<file path="src/rtl/seq_restoring_divider.sv">
// Multi-cycle unsigned restoring divider: one quotient bit per clock through a single
// WIDTH+1-bit subtractor, behind a Start/Done handshake.
module seq_restoring_divider #(
    parameter int unsigned WIDTH = 4
) (
    input  logic             clk,
    input  logic             rst_n,
    input  logic             start_i,
    input  logic [WIDTH-1:0] a_i,
    input  logic [WIDTH-1:0] b_i,
    output logic             busy_o,
    output logic             done_o,
    output logic [WIDTH-1:0] quotient_o,
    output logic [WIDTH-1:0] remainder_o,
    output logic             div_by_zero_o
);

    localparam int unsigned CntW = $clog2(WIDTH) + 1;
    localparam logic [CntW-1:0] LastIter = CntW'(WIDTH - 1);

    typedef enum logic [1:0] {StIdle, StRun, StZero, StDone} state_e;

    state_e           state_q;
    logic [WIDTH:0]   r_q;
    logic [WIDTH-1:0] q_q;
    logic [WIDTH-1:0] d_q;
    logic [CntW-1:0]  cnt_q;
    logic             busy_q;
    logic             done_q;
    logic [WIDTH-1:0] quotient_q;
    logic [WIDTH-1:0] remainder_q;
    logic             dbz_q;

    logic [WIDTH:0]   r_shift;
    logic [WIDTH:0]   t_diff;
    logic [WIDTH:0]   r_d;
    logic [WIDTH-1:0] q_d;

    // One restoring step: shift in the next dividend bit, trial-subtract, keep on no borrow.
    always_comb begin
        r_shift = {r_q[WIDTH-1:0], q_q[WIDTH-1]};
        t_diff  = r_shift - {1'b0, d_q};
        r_d     = r_shift;
        q_d     = {q_q[WIDTH-2:0], 1'b0};
        if (!t_diff[WIDTH]) begin
            r_d = t_diff;
            q_d = {q_q[WIDTH-2:0], 1'b1};
        end
    end

    always_ff @(posedge clk or negedge rst_n) begin
        if (!rst_n) begin
            state_q     <= StIdle;
            r_q         <= '0;
            q_q         <= '0;
            d_q         <= '0;
            cnt_q       <= '0;
            busy_q      <= 1'b0;
            done_q      <= 1'b0;
            quotient_q  <= '0;
            remainder_q <= '0;
            dbz_q       <= 1'b0;
        end else begin
            done_q <= 1'b0;
            unique case (state_q)
                StIdle, StDone: begin
                    if (start_i) begin
                        r_q   <= '0;
                        q_q   <= a_i;
                        d_q   <= b_i;
                        cnt_q <= '0;
                        if (b_i == '0) begin
                            state_q <= StZero;
                        end else begin
                            state_q <= StRun;
                            busy_q  <= 1'b1;
                        end
                    end else begin
                        state_q <= StIdle;
                    end
                end
                StRun: begin
                    r_q   <= r_d;
                    q_q   <= q_d;
                    cnt_q <= cnt_q + 1'b1;
                    if (cnt_q == LastIter) begin
                        state_q     <= StDone;
                        busy_q      <= 1'b0;
                        done_q      <= 1'b1;
                        quotient_q  <= q_d;
                        remainder_q <= r_d[WIDTH-1:0];
                        dbz_q       <= 1'b0;
                    end
                end
                // Divide-by-zero bypasses the datapath; q_q still holds the captured dividend.
                StZero: begin
                    state_q     <= StDone;
                    done_q      <= 1'b1;
                    quotient_q  <= '1;
                    remainder_q <= q_q;
                    dbz_q       <= 1'b1;
                end
                default: state_q <= StIdle;
            endcase
        end
    end

    assign busy_o        = busy_q;
    assign done_o        = done_q;
    assign quotient_o    = quotient_q;
    assign remainder_o   = remainder_q;
    assign div_by_zero_o = dbz_q;

endmodule

</file>
<file path="config.mk">
export PLATFORM = ihp-sg13g2
export DESIGN_NAME = seq_restoring_divider
export DESIGN_NICKNAME = d
export VERILOG_FILES = /design/src/rtl/seq_restoring_divider.sv
export SDC_FILE = /design/constraint.sdc
export NUM_CORES = 1
export LEC_CHECK = 0
export BUFFER_PORTS_ARGS = -buffer_cell sg13g2_buf_2
export CAP_MARGIN = 20
export CORE_MARGIN = 20
export CORE_UTILIZATION = 62
export DETAILED_ROUTE_END_ITERATION = 6
export PLACE_DENSITY = 0.83
export SLEW_MARGIN = 20
export SYNTH_ARGS = -nofsm -noshare
export SYNTH_HDL_FRONTEND = slang
export SYNTH_SLANG_ARGS = --single-unit
</file>
<file path="constraint.sdc">
create_clock -name clk -period 2.1 [get_ports clk]
set_input_delay 0.525 -clock clk [delete_from_list [all_inputs] [get_ports clk]]
set_output_delay 0.525 -clock clk [all_outputs]
set_load 0.03 [all_outputs]
</file>
# Word-level counts from Yosys, hierarchy flattened
# Index checks and enable logic that the tools add are counted.
classes:
  n_mux: 23
  eq_ne: 7
  n_reduce_logical: 9
  n_addsub: 2
ops:
  columns: ["operator", "count"]
  rows:
  - ["$pmux W4 S2", 4]
  - ["$mux W4", 5]
  - ["$mux W2", 3]
  - ["$ne A2 B2 Y1 const B", 3]
  - ["$pmux W1 S2", 3]
  - ["$pmux W2 S3", 1]
  - ["$pmux W3 S2", 1]
  - ["$reduce_and A2 Y1", 3]
  - ["$mux W1", 5]
  - ["$sub A5 B4 Y5", 1]
  - ["$eq A2 B2 Y1 const B", 2]
  - ["$logic_not A4 Y1", 1]
  - ["$reduce_and A4 Y1", 1]
  - ["$reduce_bool A2 Y1", 2]
  - ["$add A3 B1 Y3 const B", 1]
  - ["$eq A3 B2 Y1 const B", 1]
  - ["$mux W3", 1]
  - ["$eq A2 B1 Y1 const B", 1]
  - ["$logic_not A2 Y1", 1]
  - ["$reduce_or A2 Y1", 1]
word_totals:
  elab_cells: 51
  in_bits: 11
  out_inout_bits: 11
  ff_bits: 28

# Depth between registers and ports, before layout
# Gate-level depths: netlist (run 1).
logic_depth:
  word_depth: 4
  mapped_depth: 8
  depth_no_buf: 6

# Least setup slack after synthesis (run 1)
# No wires, ideal clock.
synth_timing:
  path_type: "register to register"
  start: "reg r_q[2]"
  end: "reg remainder_q[0] (netlist: remainder_o[0])"
  path_slack_ps: 861
  synth_period_minus_slack_ps: 1239
  setup_ps: 119
  path_buffers: 1
  t_required_ps: 1981
  t_arrival_ps: 1120
  stages_incl_launch_ff: 8
  path_cell_list: "dfrbpq_1 > nor2b_1 > nor3_1 > or2_2 > a221oi_1 > buf_4 > mux2_1 > a21o_1"
synth_between:
  elab_chain_len: 4
synth_rtl:
  columns: ["item", "line_no", "text"]
  rows:
  - ["start: declaration", "24", "logic [WIDTH:0] r_q;"]
  - ["start signal: assignment", "83", "r_q <= r_d;"]
  - ["$sub A5 B4 Y5", "42", "t_diff = r_shift - {1'b0, d_q};"]
  - ["$mux W4", "45", "if (!t_diff[WIDTH]) begin"]
  - ["$mux W4", "86", "if (cnt_q == LastIter) begin"]
  - ["$pmux W4 S2", "65", "unique case (state_q)"]
  - ["end signal: assignment", "91", "remainder_q <= r_d[WIDTH-1:0];"]
  - ["end signal: assignment", "100", "remainder_q <= q_q;"]
  - ["end: declaration", "31", "logic [WIDTH-1:0] remainder_q;"]
# No other way between the ends. The select of a mux whose other input is x is not followed.
# A chain may end at the register's enable or synchronous reset.

# Final worst setup path (run 1)
# Ends and elaborated chain as after synthesis.

==> results of run 1 <==
through the flow:
step	worst slack [ns]	instance area, sq um	total power (uW)
global placement	0.619	3040	2260
finish	0.432	3090	2470
CTS	0.477	3090	2460
detailed placement	0.491	3040	2320
global route	0.383	3090	2620
floorplan	0.861	2860	2080
per-layer routing:
layer   global-route usage, %  vias to the layer above
Metal1                      -                      716
Metal5                      0                        -
Metal3                   9.84                       35
Metal4                      0                        4
Metal2                   16.4                      662
logic make-up (layout without fill, tap and decap cells):
kind of cell	count (synthesis)	after routing	synth area share (%)
flip-flops	28	28	48.0
AND/OR/NAND/NOR	83	83	26.4
multiplexers	7	7	4.51
XOR/XNOR	2	2	1.02
AO/OA/AOI/OAI	44	44	15.2
buffers and inverters	16	46	4.95
worst register-to-register path: stages (launching register included):
cell	delay [ns]
dfrbpq_1	0.27
nor2b_1	0.20
nor3_1	0.08
or2_2	0.14
a221oi_1	0.49
mux2_1	0.27
a21o_1	0.12
power by group:
group	total [uW]	internal [uW]	switching [uW]
clock	149	48.0	101
sequential	1230	1090	139
combinational	1090	474	618
sequential cells by signal (all words and copies together), names as in the netlist:
signal,flops
d_q,4
state_q,2
q_q,4
cnt_q,3
div_by_zero_o,1
quotient_o,4
busy_o,1
remainder_o,4
r_q,4
done_o,1
cells in the final DEF, fill, tap and decap left out:
cell type,instances
a21o_1,3
a21oi_1,8
a221oi_1,2
a22oi_1,7
and2_1,5
and3_1,1
buf_1,11
buf_2,27
dfrbpq_1,28
inv_1,8
mux2_1,6
mux2_2,1
nand2_1,14
nand2b_1,9
nand2b_2,1
nand3_1,14
nand3b_1,3
nand4_1,3
nor2_1,13
nor2b_1,9
nor2b_2,1
nor3_1,2
nor4_1,4
nor4_2,1
o21ai_1,24
or2_1,2
or2_2,1
xnor2_1,2
worst paths after layout:
check                                          startpoint                    endpoint  slack (ns)
worst min register to register  div_by_zero_o$_DFFE_PN0P_   div_by_zero_o$_DFFE_PN0P_        0.31
worst min-delay path            div_by_zero_o$_DFFE_PN0P_   div_by_zero_o$_DFFE_PN0P_        0.31
worst max register to register         r_q[2]$_DFFE_PN0P_  remainder_o[0]$_DFFE_PN0P_        0.43
min in group asynchronous                           rst_n        cnt_q[2]$_DFFE_PN0P_        0.54
worst max-delay path                   r_q[2]$_DFFE_PN0P_  remainder_o[0]$_DFFE_PN0P_        0.43
max in group asynchronous                           rst_n  remainder_o[2]$_DFFE_PN0P_        1.08
area by class of cell:
cell class	instances	area, sq um	area share, %
multi-input combinational	136	1350	43.6
inverter	8	43.5	1.41
clock buffer	5	45.4	1.47
sequential	28	1370	44.4
timing repair buffer	33	279	9.05
==> reports/qor.csv, run 1 <==
stage;metric;value;unit
global_route;Tot GR Track Use;6.37;%
timing;Worst Tran Pin Value;0.567;ns
yosys;sequential area share after synthesis;48.0;%
setup_path;worst r2r path cells;6;
floorplan;I/O Pins;22;
floorplan;initial core utilization;65.7;%
setup_path;crit start category;flop;
timing;Fin. Hold Viols;0;
timing;final slew viol count;0;
timing;setup tns final;0;ns
final_layout;Final Non-Filler Cells;210;
job;Max-Cap Viols;0;
setup_path;Worst setup EP type;flop;
drt;vias per inst;6.75;
yosys;Synth Area per Inst;15.9;sq um
floorplan;Core Footprint;4350;sq um
setup_path;CP Max Fanout;8;
setup_path;worst-path cell chain;nor2b_1 > nor3_1 > or2_2 > a221oi_1 > mux2_1 > a21o_1;
global_route;initial antenna violation count;0;
yosys;Cell Area, Synth;2860;sq um
final_layout;share of cells above drive strength 1;15.2;%
clock_network;CTS sink cnt;28;
drt;total number of vias;1417;
clock_network;Post-CTS Setup Bufs;0;
drt;ANT nets after route;0;
global_route;largest net degree at the start of global routing;9;
placed_design;hpwl dp;4.02;mm
min_path;Min-Delay Path Depth;2;
final_layout;Nets;223;
drt;WL final;5.04;mm
yosys;synth unique cells;30;
yosys;syn nets;191;
drt;Post-route DRC;0;
final_layout;Layout area overhead;7.93;%
yosys;yosys warns;1;
timing;pins over their fanout limit;0;
placed_design;IO buf count;21;
clock_network;CTS clk-pin slew, worst paths;0.08;ns
yosys;Cells after Synth;180;
setup_path;CP delay by family, top;compound AO/OA/AOI/OAI gates;
global_route;global route overflow;0;
yosys;Yosys top cell by area;dfrbpq_1;
timing;final hold slack;0.308;ns
floorplan;std cell rows;17;
clock_network;CTS tree;built;
global_route;global-route wire length before repair;7.95;mm
setup_path;Max stage delay cell, worst path;a221oi_1;
clock_network;Hold Buf Count CTS;0;
outcome;status;completed;
drt;First-pass DRT Iterations;4;
yosys;count leader, synth;dfrbpq_1;
setup_path;Critical Path Stages;6;
timing;period utilisation layout;79.4;%
clock_network;Root Buffer Master;buf_2;
yosys;Synth Flop Type;dfrbpq_1;
timing;final setup violation count;0;
yosys;Synth area leaders;dfrbpq_1 48%, o21ai_1 7.6%, nand3_1 4.4%;
drt;WL/cell;24.0;microns
setup_path;CP Data Required Time;2.21;ns
setup_path;Worst EP arrival;1.77;ns
setup_path;Critical path buffers and inverters;0;
timing;fin crit period;1.67;ns
drt;Routed Metal2 length;2.64;mm
clock_network;# H-tree levels;2;
final_layout;Post-Route Utilization;71.0;%
min_path;Tightest Hold Check Type;reg2reg;
timing;Clock Skew;0.00792;ns
setup_path;WS Path Type;reg2reg;
final_layout;Fillers;228;
power_and_ir_drop;Peak VDD IR;5.10;mV
clock_network;CTS buffer count;5;
clock_network;Clk Latency, worst-skew pair;0.21;ns
placed_design;GPL Wtd Cong;0.499;
clock_network;post_cts resized;0;
setup_path;largest stage delay on the critical path;0.49;ns
floorplan;total die area;11600;sq um
global_route;vias in the first global route;1344;
floorplan;TAP cells;0;
yosys;top cells by count, synth;28 x dfrbpq_1, 24 x o21ai_1, 14 x nand2_1, 14 x nand3_1, 13 x nor2_1;
power_and_ir_drop;Power Density;800;nW/um^2
timing;Fmax;0.600;GHz
drt;DR iter-0 viols;97;
power_and_ir_drop;Pleak;0.0911;uW
drt;WL Metal4;141;microns
final_layout;Ant. Diodes;0;
timing;RSZ-0062 raised after global routing;no;
yosys;Synth top area share;48.0;%
floorplan;die width;108;microns
yosys;Yosys reg bits;28;
placed_design;placed cell count;205;
drt;top layer in use;Metal5;
clock_network;clock buffer depth;2;
floorplan;Die Span Y;108;microns
drt;Metal3 wire len;2.23;mm
timing;Max-slew headroom;77.4;%
No activity file was read; power rests on OpenSTA's default activity.
==> run 2: changes to the inputs <==
Settings changed: ABC_AREA set to 1, CORE_UTILIZATION 62 to 50, PLACE_DENSITY 0.83 to 0.72.
Clock period 2.1 ns to 1.4 ns, I/O delays scaled along.
==> run 2 against run 1 <==
Net effect: global-route usage decreased by 1.3 points; hold slack got worse by 0.013 ns; critical path depth is 6 higher; register-to-register slack lost 0.27 ns; first-iteration DRC count fell by 55%; core utilization fell by 12 points; sequential cell count unchanged.
==> reports/qor.csv, run 2 <==
stage;metric;value;unit
power_and_ir_drop;Peak VDD IR;16.6;mV
yosys;Yosys top cell by area;dfrbpq_1;
global_route;initial antenna violation count;0;
timing;Max-slew headroom;88.3;%
setup_path;Worst setup EP type;flop;
setup_path;worst r2r path cells;12;
power_and_ir_drop;Logic pwr share;42.5;%
final_layout;commonest non-fill, non-tap cell in the layout;dfrbpq_1;
setup_path;Critical Path Stages;12;
clock_network;CTS sink cnt;28;
setup_path;WS Path Type;reg2reg;
yosys;syn nets;168;
setup_path;worst-path cell chain;inv_4 > nor2_2 > o21ai_1 > nand2_1 > nand2_2 > nand2_2 > nand3_1 > nand2_2 > nand2_2 > nand2_1 > nand2_1 > o21ai_1;
timing;final slew viol count;0;
yosys;Synth Area per Inst;16.1;sq um
power_and_ir_drop;P_sw;1250;uW
setup_path;largest stage delay on the critical path;0.22;ns
floorplan;total die area;12300;sq um
timing;setup tns final;0;ns
timing;fin crit period;1.24;ns
yosys;Synth Flop Type;dfrbpq_1;
clock_network;CTS tree;built;
drt;ANT nets after route;0;
floorplan;std cell rows;18;
drt;vias per inst;6.04;
timing;Worst Tran Pin Value;0.293;ns
final_layout;Fillers;260;
power_and_ir_drop;Seq pwr share;49.2;%
clock_network;clock buffer depth;2;
power_and_ir_drop;Power Density;1270;nW/um^2
global_route;global-route wire length before repair;7.07;mm
floorplan;I/O Pins;22;
yosys;Synth top area share;54.3;%
min_path;Worst Hold Endpoint;remainder_o[2]$_DFFE_PN0P_;
final_layout;share of cells above drive strength 1;22.1;%
power_and_ir_drop;Internal;2340;uW
drt;Metal3 wire len;1.88;mm
yosys;top cells by count, synth;28 x dfrbpq_1, 26 x nand2_1, 19 x inv_1, 12 x nand3_1, 11 x a21oi_1;
job;Max-Cap Viols;0;
setup_path;Worst EP arrival;1.31;ns
min_path;Min-Delay Path Depth;2;
drt;First-pass DRT Iterations;4;
global_route;Tot GR Track Use;5.09;%
outcome;status;completed;
clock_network;Post-CTS Setup Bufs;0;
drt;Routed Metal2 length;2.32;mm
drt;total number of vias;1148;
yosys;Yosys reg bits;28;
yosys;Synth area leaders;dfrbpq_1 54%, nand2_1 7.5%, nand3_1 4.3%;
timing;Fmax;0.806;GHz
yosys;synth unique cells;24;
global_route;largest net degree at the start of global routing;9;
yosys;yosys warns;1;
setup_path;most used cell, CP;nand2_2;
timing;RSZ-0062 raised after global routing;no;
final_layout;commonest cells after routing, fill and taps aside;28 x dfrbpq_1, 26 x nand2_1, 21 x buf_2;
clock_network;CTS clk-pin slew, worst paths;0.05;ns
floorplan;initial core utilization;52.6;%
final_layout;Ant. Diodes;0;
drt;Post-route DRC;0;
drt;WL final;4.22;mm
final_layout;Layout area overhead;12.0;%
power_and_ir_drop;Switching Share;34.7;%
floorplan;Die Span Y;111;microns
final_layout;Nets;203;
clock_network;CTS buffer count;5;
setup_path;Critical path buffers and inverters;1;
placed_design;GPL Wtd Cong;0.482;
setup_path;flop2flop setup slack;0.16;ns
clock_network;post_cts resized;0;
timing;Clock Skew;0.00791;ns
clock_network;# H-tree levels;2;
power_and_ir_drop;Clock power frac;8.2;%
timing;period utilisation layout;88.6;%
floorplan;Core Footprint;4800;sq um
global_route;vias in the first global route;1159;
min_path;Tightest Hold Check Type;reg2reg;
power_and_ir_drop;Overall Power;3590;uW
setup_path;CP Data Required Time;1.47;ns
yosys;sequential area share after synthesis;54.3;%
setup_path;CP Max Fanout;5;
clock_network;Hold Buf Count CTS;0;
yosys;count leader, synth;dfrbpq_1;
placed_design;IO buf count;21;
timing;final setup violation count;0;
timing;pins over their fanout limit;0;
clock_network;Clk Latency, worst-skew pair;0.20;ns
setup_path;crit start category;flop;
drt;WL/cell;22.2;microns
drt;WL Metal4;25;microns
timing;Fin. Hold Viols;0;
setup_path;Max stage delay cell, worst path;dfrbpq_1;
placed_design;hpwl dp;3.43;mm
setup_path;CP delay by family, top;simple AND/OR/NAND/NOR gates;
drt;DR iter-0 viols;44;
clock_network;Root Buffer Master;buf_4;
min_path;Worst Hold Launch;remainder_o[2]$_DFFE_PN0P_;
setup_path;RR Startpoint;d_q[0]$_DFFE_PN0P_;
global_route;global route overflow;0;
yosys;Cell Area, Synth;2530;sq um
setup_path;r2r endpoint;r_q[1]$_DFFE_PN0P_;
power_and_ir_drop;Pleak;0.137;uW
floorplan;die width;111;microns
floorplan;TAP cells;0;
yosys;Cells after Synth;157;
==> run 2: changes by cell type after synthesis, moves of 5 or more <==
cell	previous run	this run
o21ai_1	24	7
nand2_1	14	26
inv_1	8	19
nand2_2	0	8
nor2b_1	9	1
nand2b_1	9	2
and2_1	5	0
==> run 2: cell families (layout without fill, tap and decap cells) <==
group           after synthesis  in the layout  share of synthesized area (%)
xor+xnor                      6              6                           3.45
flops                        28             28                           54.3
compound gates               28             28                           11.6
buf+inv                      26             59                           6.68
mux                           2              2                           1.44
simple gates                 67             67                           22.6
==> run 2: routing by layer <==
metal,up-vias,global-route usage [%],share of wire (%)
Metal5,-,0,0
Metal4,0,0,0.59
Metal3,11,8.12,45
Metal2,524,12.9,55
Metal1,613,-,-
==> run 2: layout make-up <==
type / count / area [sq um] / area share [%]
clock buffers: 5 / 72.6 / 2.56
flip-flops and latches: 28 / 1370 / 48.5
inverters: 23 / 136 / 4.81
multi-input cells: 103 / 987 / 34.9
repair buffers: 31 / 263 / 9.29
==> run 2: how the worst max path moves through the flow <==
stage                             from                 end  slack (ns)
detailed placement  d_q[0]$_DFFE_PN0P_  r_q[1]$_DFFE_PN0P_        0.18
finish              d_q[0]$_DFFE_PN0P_  r_q[1]$_DFFE_PN0P_        0.16
floorplan           d_q[0]$_DFFE_PN0P_  r_q[2]$_DFFE_PN0P_        0.32
global placement               start_i  q_q[3]$_DFFE_PN0P_        0.21
CTS                 d_q[0]$_DFFE_PN0P_  r_q[1]$_DFFE_PN0P_        0.17
global route        d_q[0]$_DFFE_PN0P_  r_q[1]$_DFFE_PN0P_        0.03
==> run 2: per-stage QoR <==
| stage | instance area [sq um] | worst slack [ns] | hold WS (ns) | std cells | utilization [%] |
|---|---|---|---|---|---|
| floorplan | 2530 | 0.318 | 0.277 | 157 | - |
| global placement | 2760 | 0.207 | 0.280 | 185 | 57.4 |
| detailed placement | 2760 | 0.179 | 0.282 | 185 | 57.4 |
| CTS | 2830 | 0.170 | 0.299 | 190 | 59.0 |
| global route | 2830 | 0.0323 | 0.316 | 190 | 59.0 |
| finish | 2830 | 0.160 | 0.294 | 190 | 59.0 |
==> run 2: worst register-to-register path, delay by kind of cell, from the launching register on <==
family	cells	stage delay (ns)
buffers and inverters	1	0.04
AOI/OAI and AO/OA	2	0.14
and+or+nand+nor	9	0.73
DFF	1	0.22
==> run 2: power groups by stage <==
stage	clock network [uW]	logic, uW	registers [uW]
2_1_floorplan	0	1030	1880
3_3_place_gp	0	1480	1770
3_5_place_dp	0	1520	1780
4_1_cts	305	1520	1770
5_1_grt	330	1710	1790
6_report	295	1520	1770
==> run 3: changes to the inputs <==
Settings changed: MAX_ROUTING_LAYER set to Metal4.
==> run 3 against run 2 <==
Net effect: combinational power barely moved; clock skew rose by 0.0011 ns; die area did not move; core utilization did not move; first-iteration DRC count rose by 32%; register-to-register slack barely moved; critical path depth did not move.
==> reports/qor.csv, run 3 (synthesis gave the netlist of run 2 again) <==
stage;metric;value;unit
setup_path;WS Path Type;reg2reg;
global_route;largest net degree at the start of global routing;9;
floorplan;Core Footprint;4800;sq um
clock_network;post_cts resized;0;
min_path;Tightest Hold Check Type;reg2reg;
setup_path;most used cell, CP;nand2_2;
drt;total number of vias;1146;
outcome;status;completed;
placed_design;IO buf count;21;
setup_path;Max stage delay cell, worst path;dfrbpq_1;
timing;pins over their fanout limit;0;
drt;ANT nets after route;0;
timing;Fin. Hold Viols;0;
drt;DR iter-0 viols;58;
timing;Fmax;0.808;GHz
timing;fin crit period;1.24;ns
timing;Max-slew headroom;88.4;%
drt;WL final;4.22;mm
final_layout;Nets;203;
timing;RSZ-0062 raised after global routing;no;
timing;setup tns final;0;ns
power_and_ir_drop;Peak VDD IR;16.6;mV
setup_path;crit start category;flop;
timing;final setup violation count;0;
clock_network;# H-tree levels;2;
drt;vias per inst;6.03;
drt;Post-route DRC;0;
floorplan;Die Span Y;111;microns
global_route;vias in the first global route;1163;
floorplan;total die area;12300;sq um
floorplan;I/O Pins;22;
setup_path;Worst EP arrival;1.31;ns
final_layout;Final Non-Filler Cells;190;
global_route;global-route wire length before repair;7.08;mm
floorplan;die width;111;microns
clock_network;clock buffer depth;2;
placed_design;placed cell count;185;
final_layout;commonest non-fill, non-tap cell in the layout;dfrbpq_1;
setup_path;largest stage delay on the critical path;0.22;ns
drt;First-pass DRT Iterations;4;
final_layout;Layout area overhead;12.0;%
clock_network;CTS sink cnt;28;
drt;WL/cell;22.2;microns
setup_path;Worst setup EP type;flop;
setup_path;worst-path cell chain;inv_4 > nor2_2 > o21ai_1 > nand2_1 > nand2_2 > nand2_2 > nand3_1 > nand2_2 > nand2_2 > nand2_1 > nand2_1 > o21ai_1;
timing;Worst Tran Pin Value;0.292;ns
clock_network;Hold Buf Count CTS;0;
clock_network;Clk Latency, worst-skew pair;0.20;ns
floorplan;std cell rows;18;
global_route;Tot GR Track Use;7.08;%
power_and_ir_drop;Power Density;1270;nW/um^2
floorplan;initial core utilization;52.6;%
timing;final slew viol count;0;
job;Max-Cap Viols;0;
floorplan;TAP cells;0;
setup_path;CP Max Fanout;5;
clock_network;CTS clk-pin slew, worst paths;0.05;ns
timing;Clock Skew;0.00900;ns
global_route;initial antenna violation count;0;
placed_design;hpwl dp;3.43;mm
final_layout;Ant. Diodes;0;
clock_network;Post-CTS Setup Bufs;0;
setup_path;CP Data Required Time;1.47;ns
global_route;global route overflow;0;
final_layout;commonest cells after routing, fill and taps aside;28 x dfrbpq_1, 26 x nand2_1, 21 x buf_2;
setup_path;Critical path buffers and inverters;1;
timing;period utilisation layout;88.4;%
setup_path;CP delay by family, top;simple AND/OR/NAND/NOR gates;
clock_network;CTS buffer count;5;
placed_design;GPL Wtd Cong;0.592;
power_and_ir_drop;Pleak;0.137;uW
clock_network;CTS tree;built;
clock_network;Root Buffer Master;buf_4;
final_layout;share of cells above drive strength 1;22.1;%
run 3: cell counts in the layout (fill, tap and decap cells not counted):
No cell type changed its count.
run 3: cell type report:
type | count | area (sq um)
inverters | 23 | 136
fillers | 260 | 1970
multi-input cells | 103 | 987
flip-flops and latches | 28 | 1370
clock buffers | 5 | 72.6
repair buffers | 31 | 263
run 3: worst paths after layout:
kind	startpoint	endpoint	slack, ns	cells after the start
worst max-delay path	d_q[0]$_DFFE_PN0P_	r_q[1]$_DFFE_PN0P_	0.16	12
worst min-delay path	remainder_o[2]$_DFFE_PN0P_	remainder_o[2]$_DFFE_PN0P_	0.30	2
worst max register to register	d_q[0]$_DFFE_PN0P_	r_q[1]$_DFFE_PN0P_	0.16	12
worst min register to register	remainder_o[2]$_DFFE_PN0P_	remainder_o[2]$_DFFE_PN0P_	0.30	2
max in group asynchronous	rst_n	remainder_o[1]$_DFFE_PN0P_	0.74	2
min in group asynchronous	rst_n	cnt_q[2]$_DFFE_PN0P_	0.37	1
run 3: report_power, final:
part | internal [uW] | total (uW) | switching, uW
logic | 581 | 1520 | 940
registers | 1630 | 1770 | 138
clock network | 132 | 296 | 164
run 3: worst min-delay path, delay by kind of cell (launching register included):
kind             cells  cell delay (ns)
and+or+nand+nor      2             0.08
DFF                  1             0.19
run 3: metrics by stage:
stage / hold slack [ns] / util, % / total power, uW / worst slack, ns / instance area, sq um
final: 0.296 / 59.0 / 3580 / 0.162 / 2830
after CTS: 0.299 / 59.0 / 3600 / 0.170 / 2830
after floorplan: 0.277 / - / 2910 / 0.318 / 2530
after global placement: 0.280 / 57.4 / 3260 / 0.207 / 2760
after detailed placement: 0.282 / 57.4 / 3300 / 0.179 / 2760
after global routing: 0.316 / 59.0 / 3830 / 0.0324 / 2830
run 3: routing by layer:
layer	vias to the layer above	share of wire [%]	GRT usage, %	wire length [microns]
Metal1	613	-	-	-
Metal2	512	54	12.4	2300
Metal3	21	44	8.38	1860
Metal4	0	1.7	0	71
Metal5	-	0	-	0
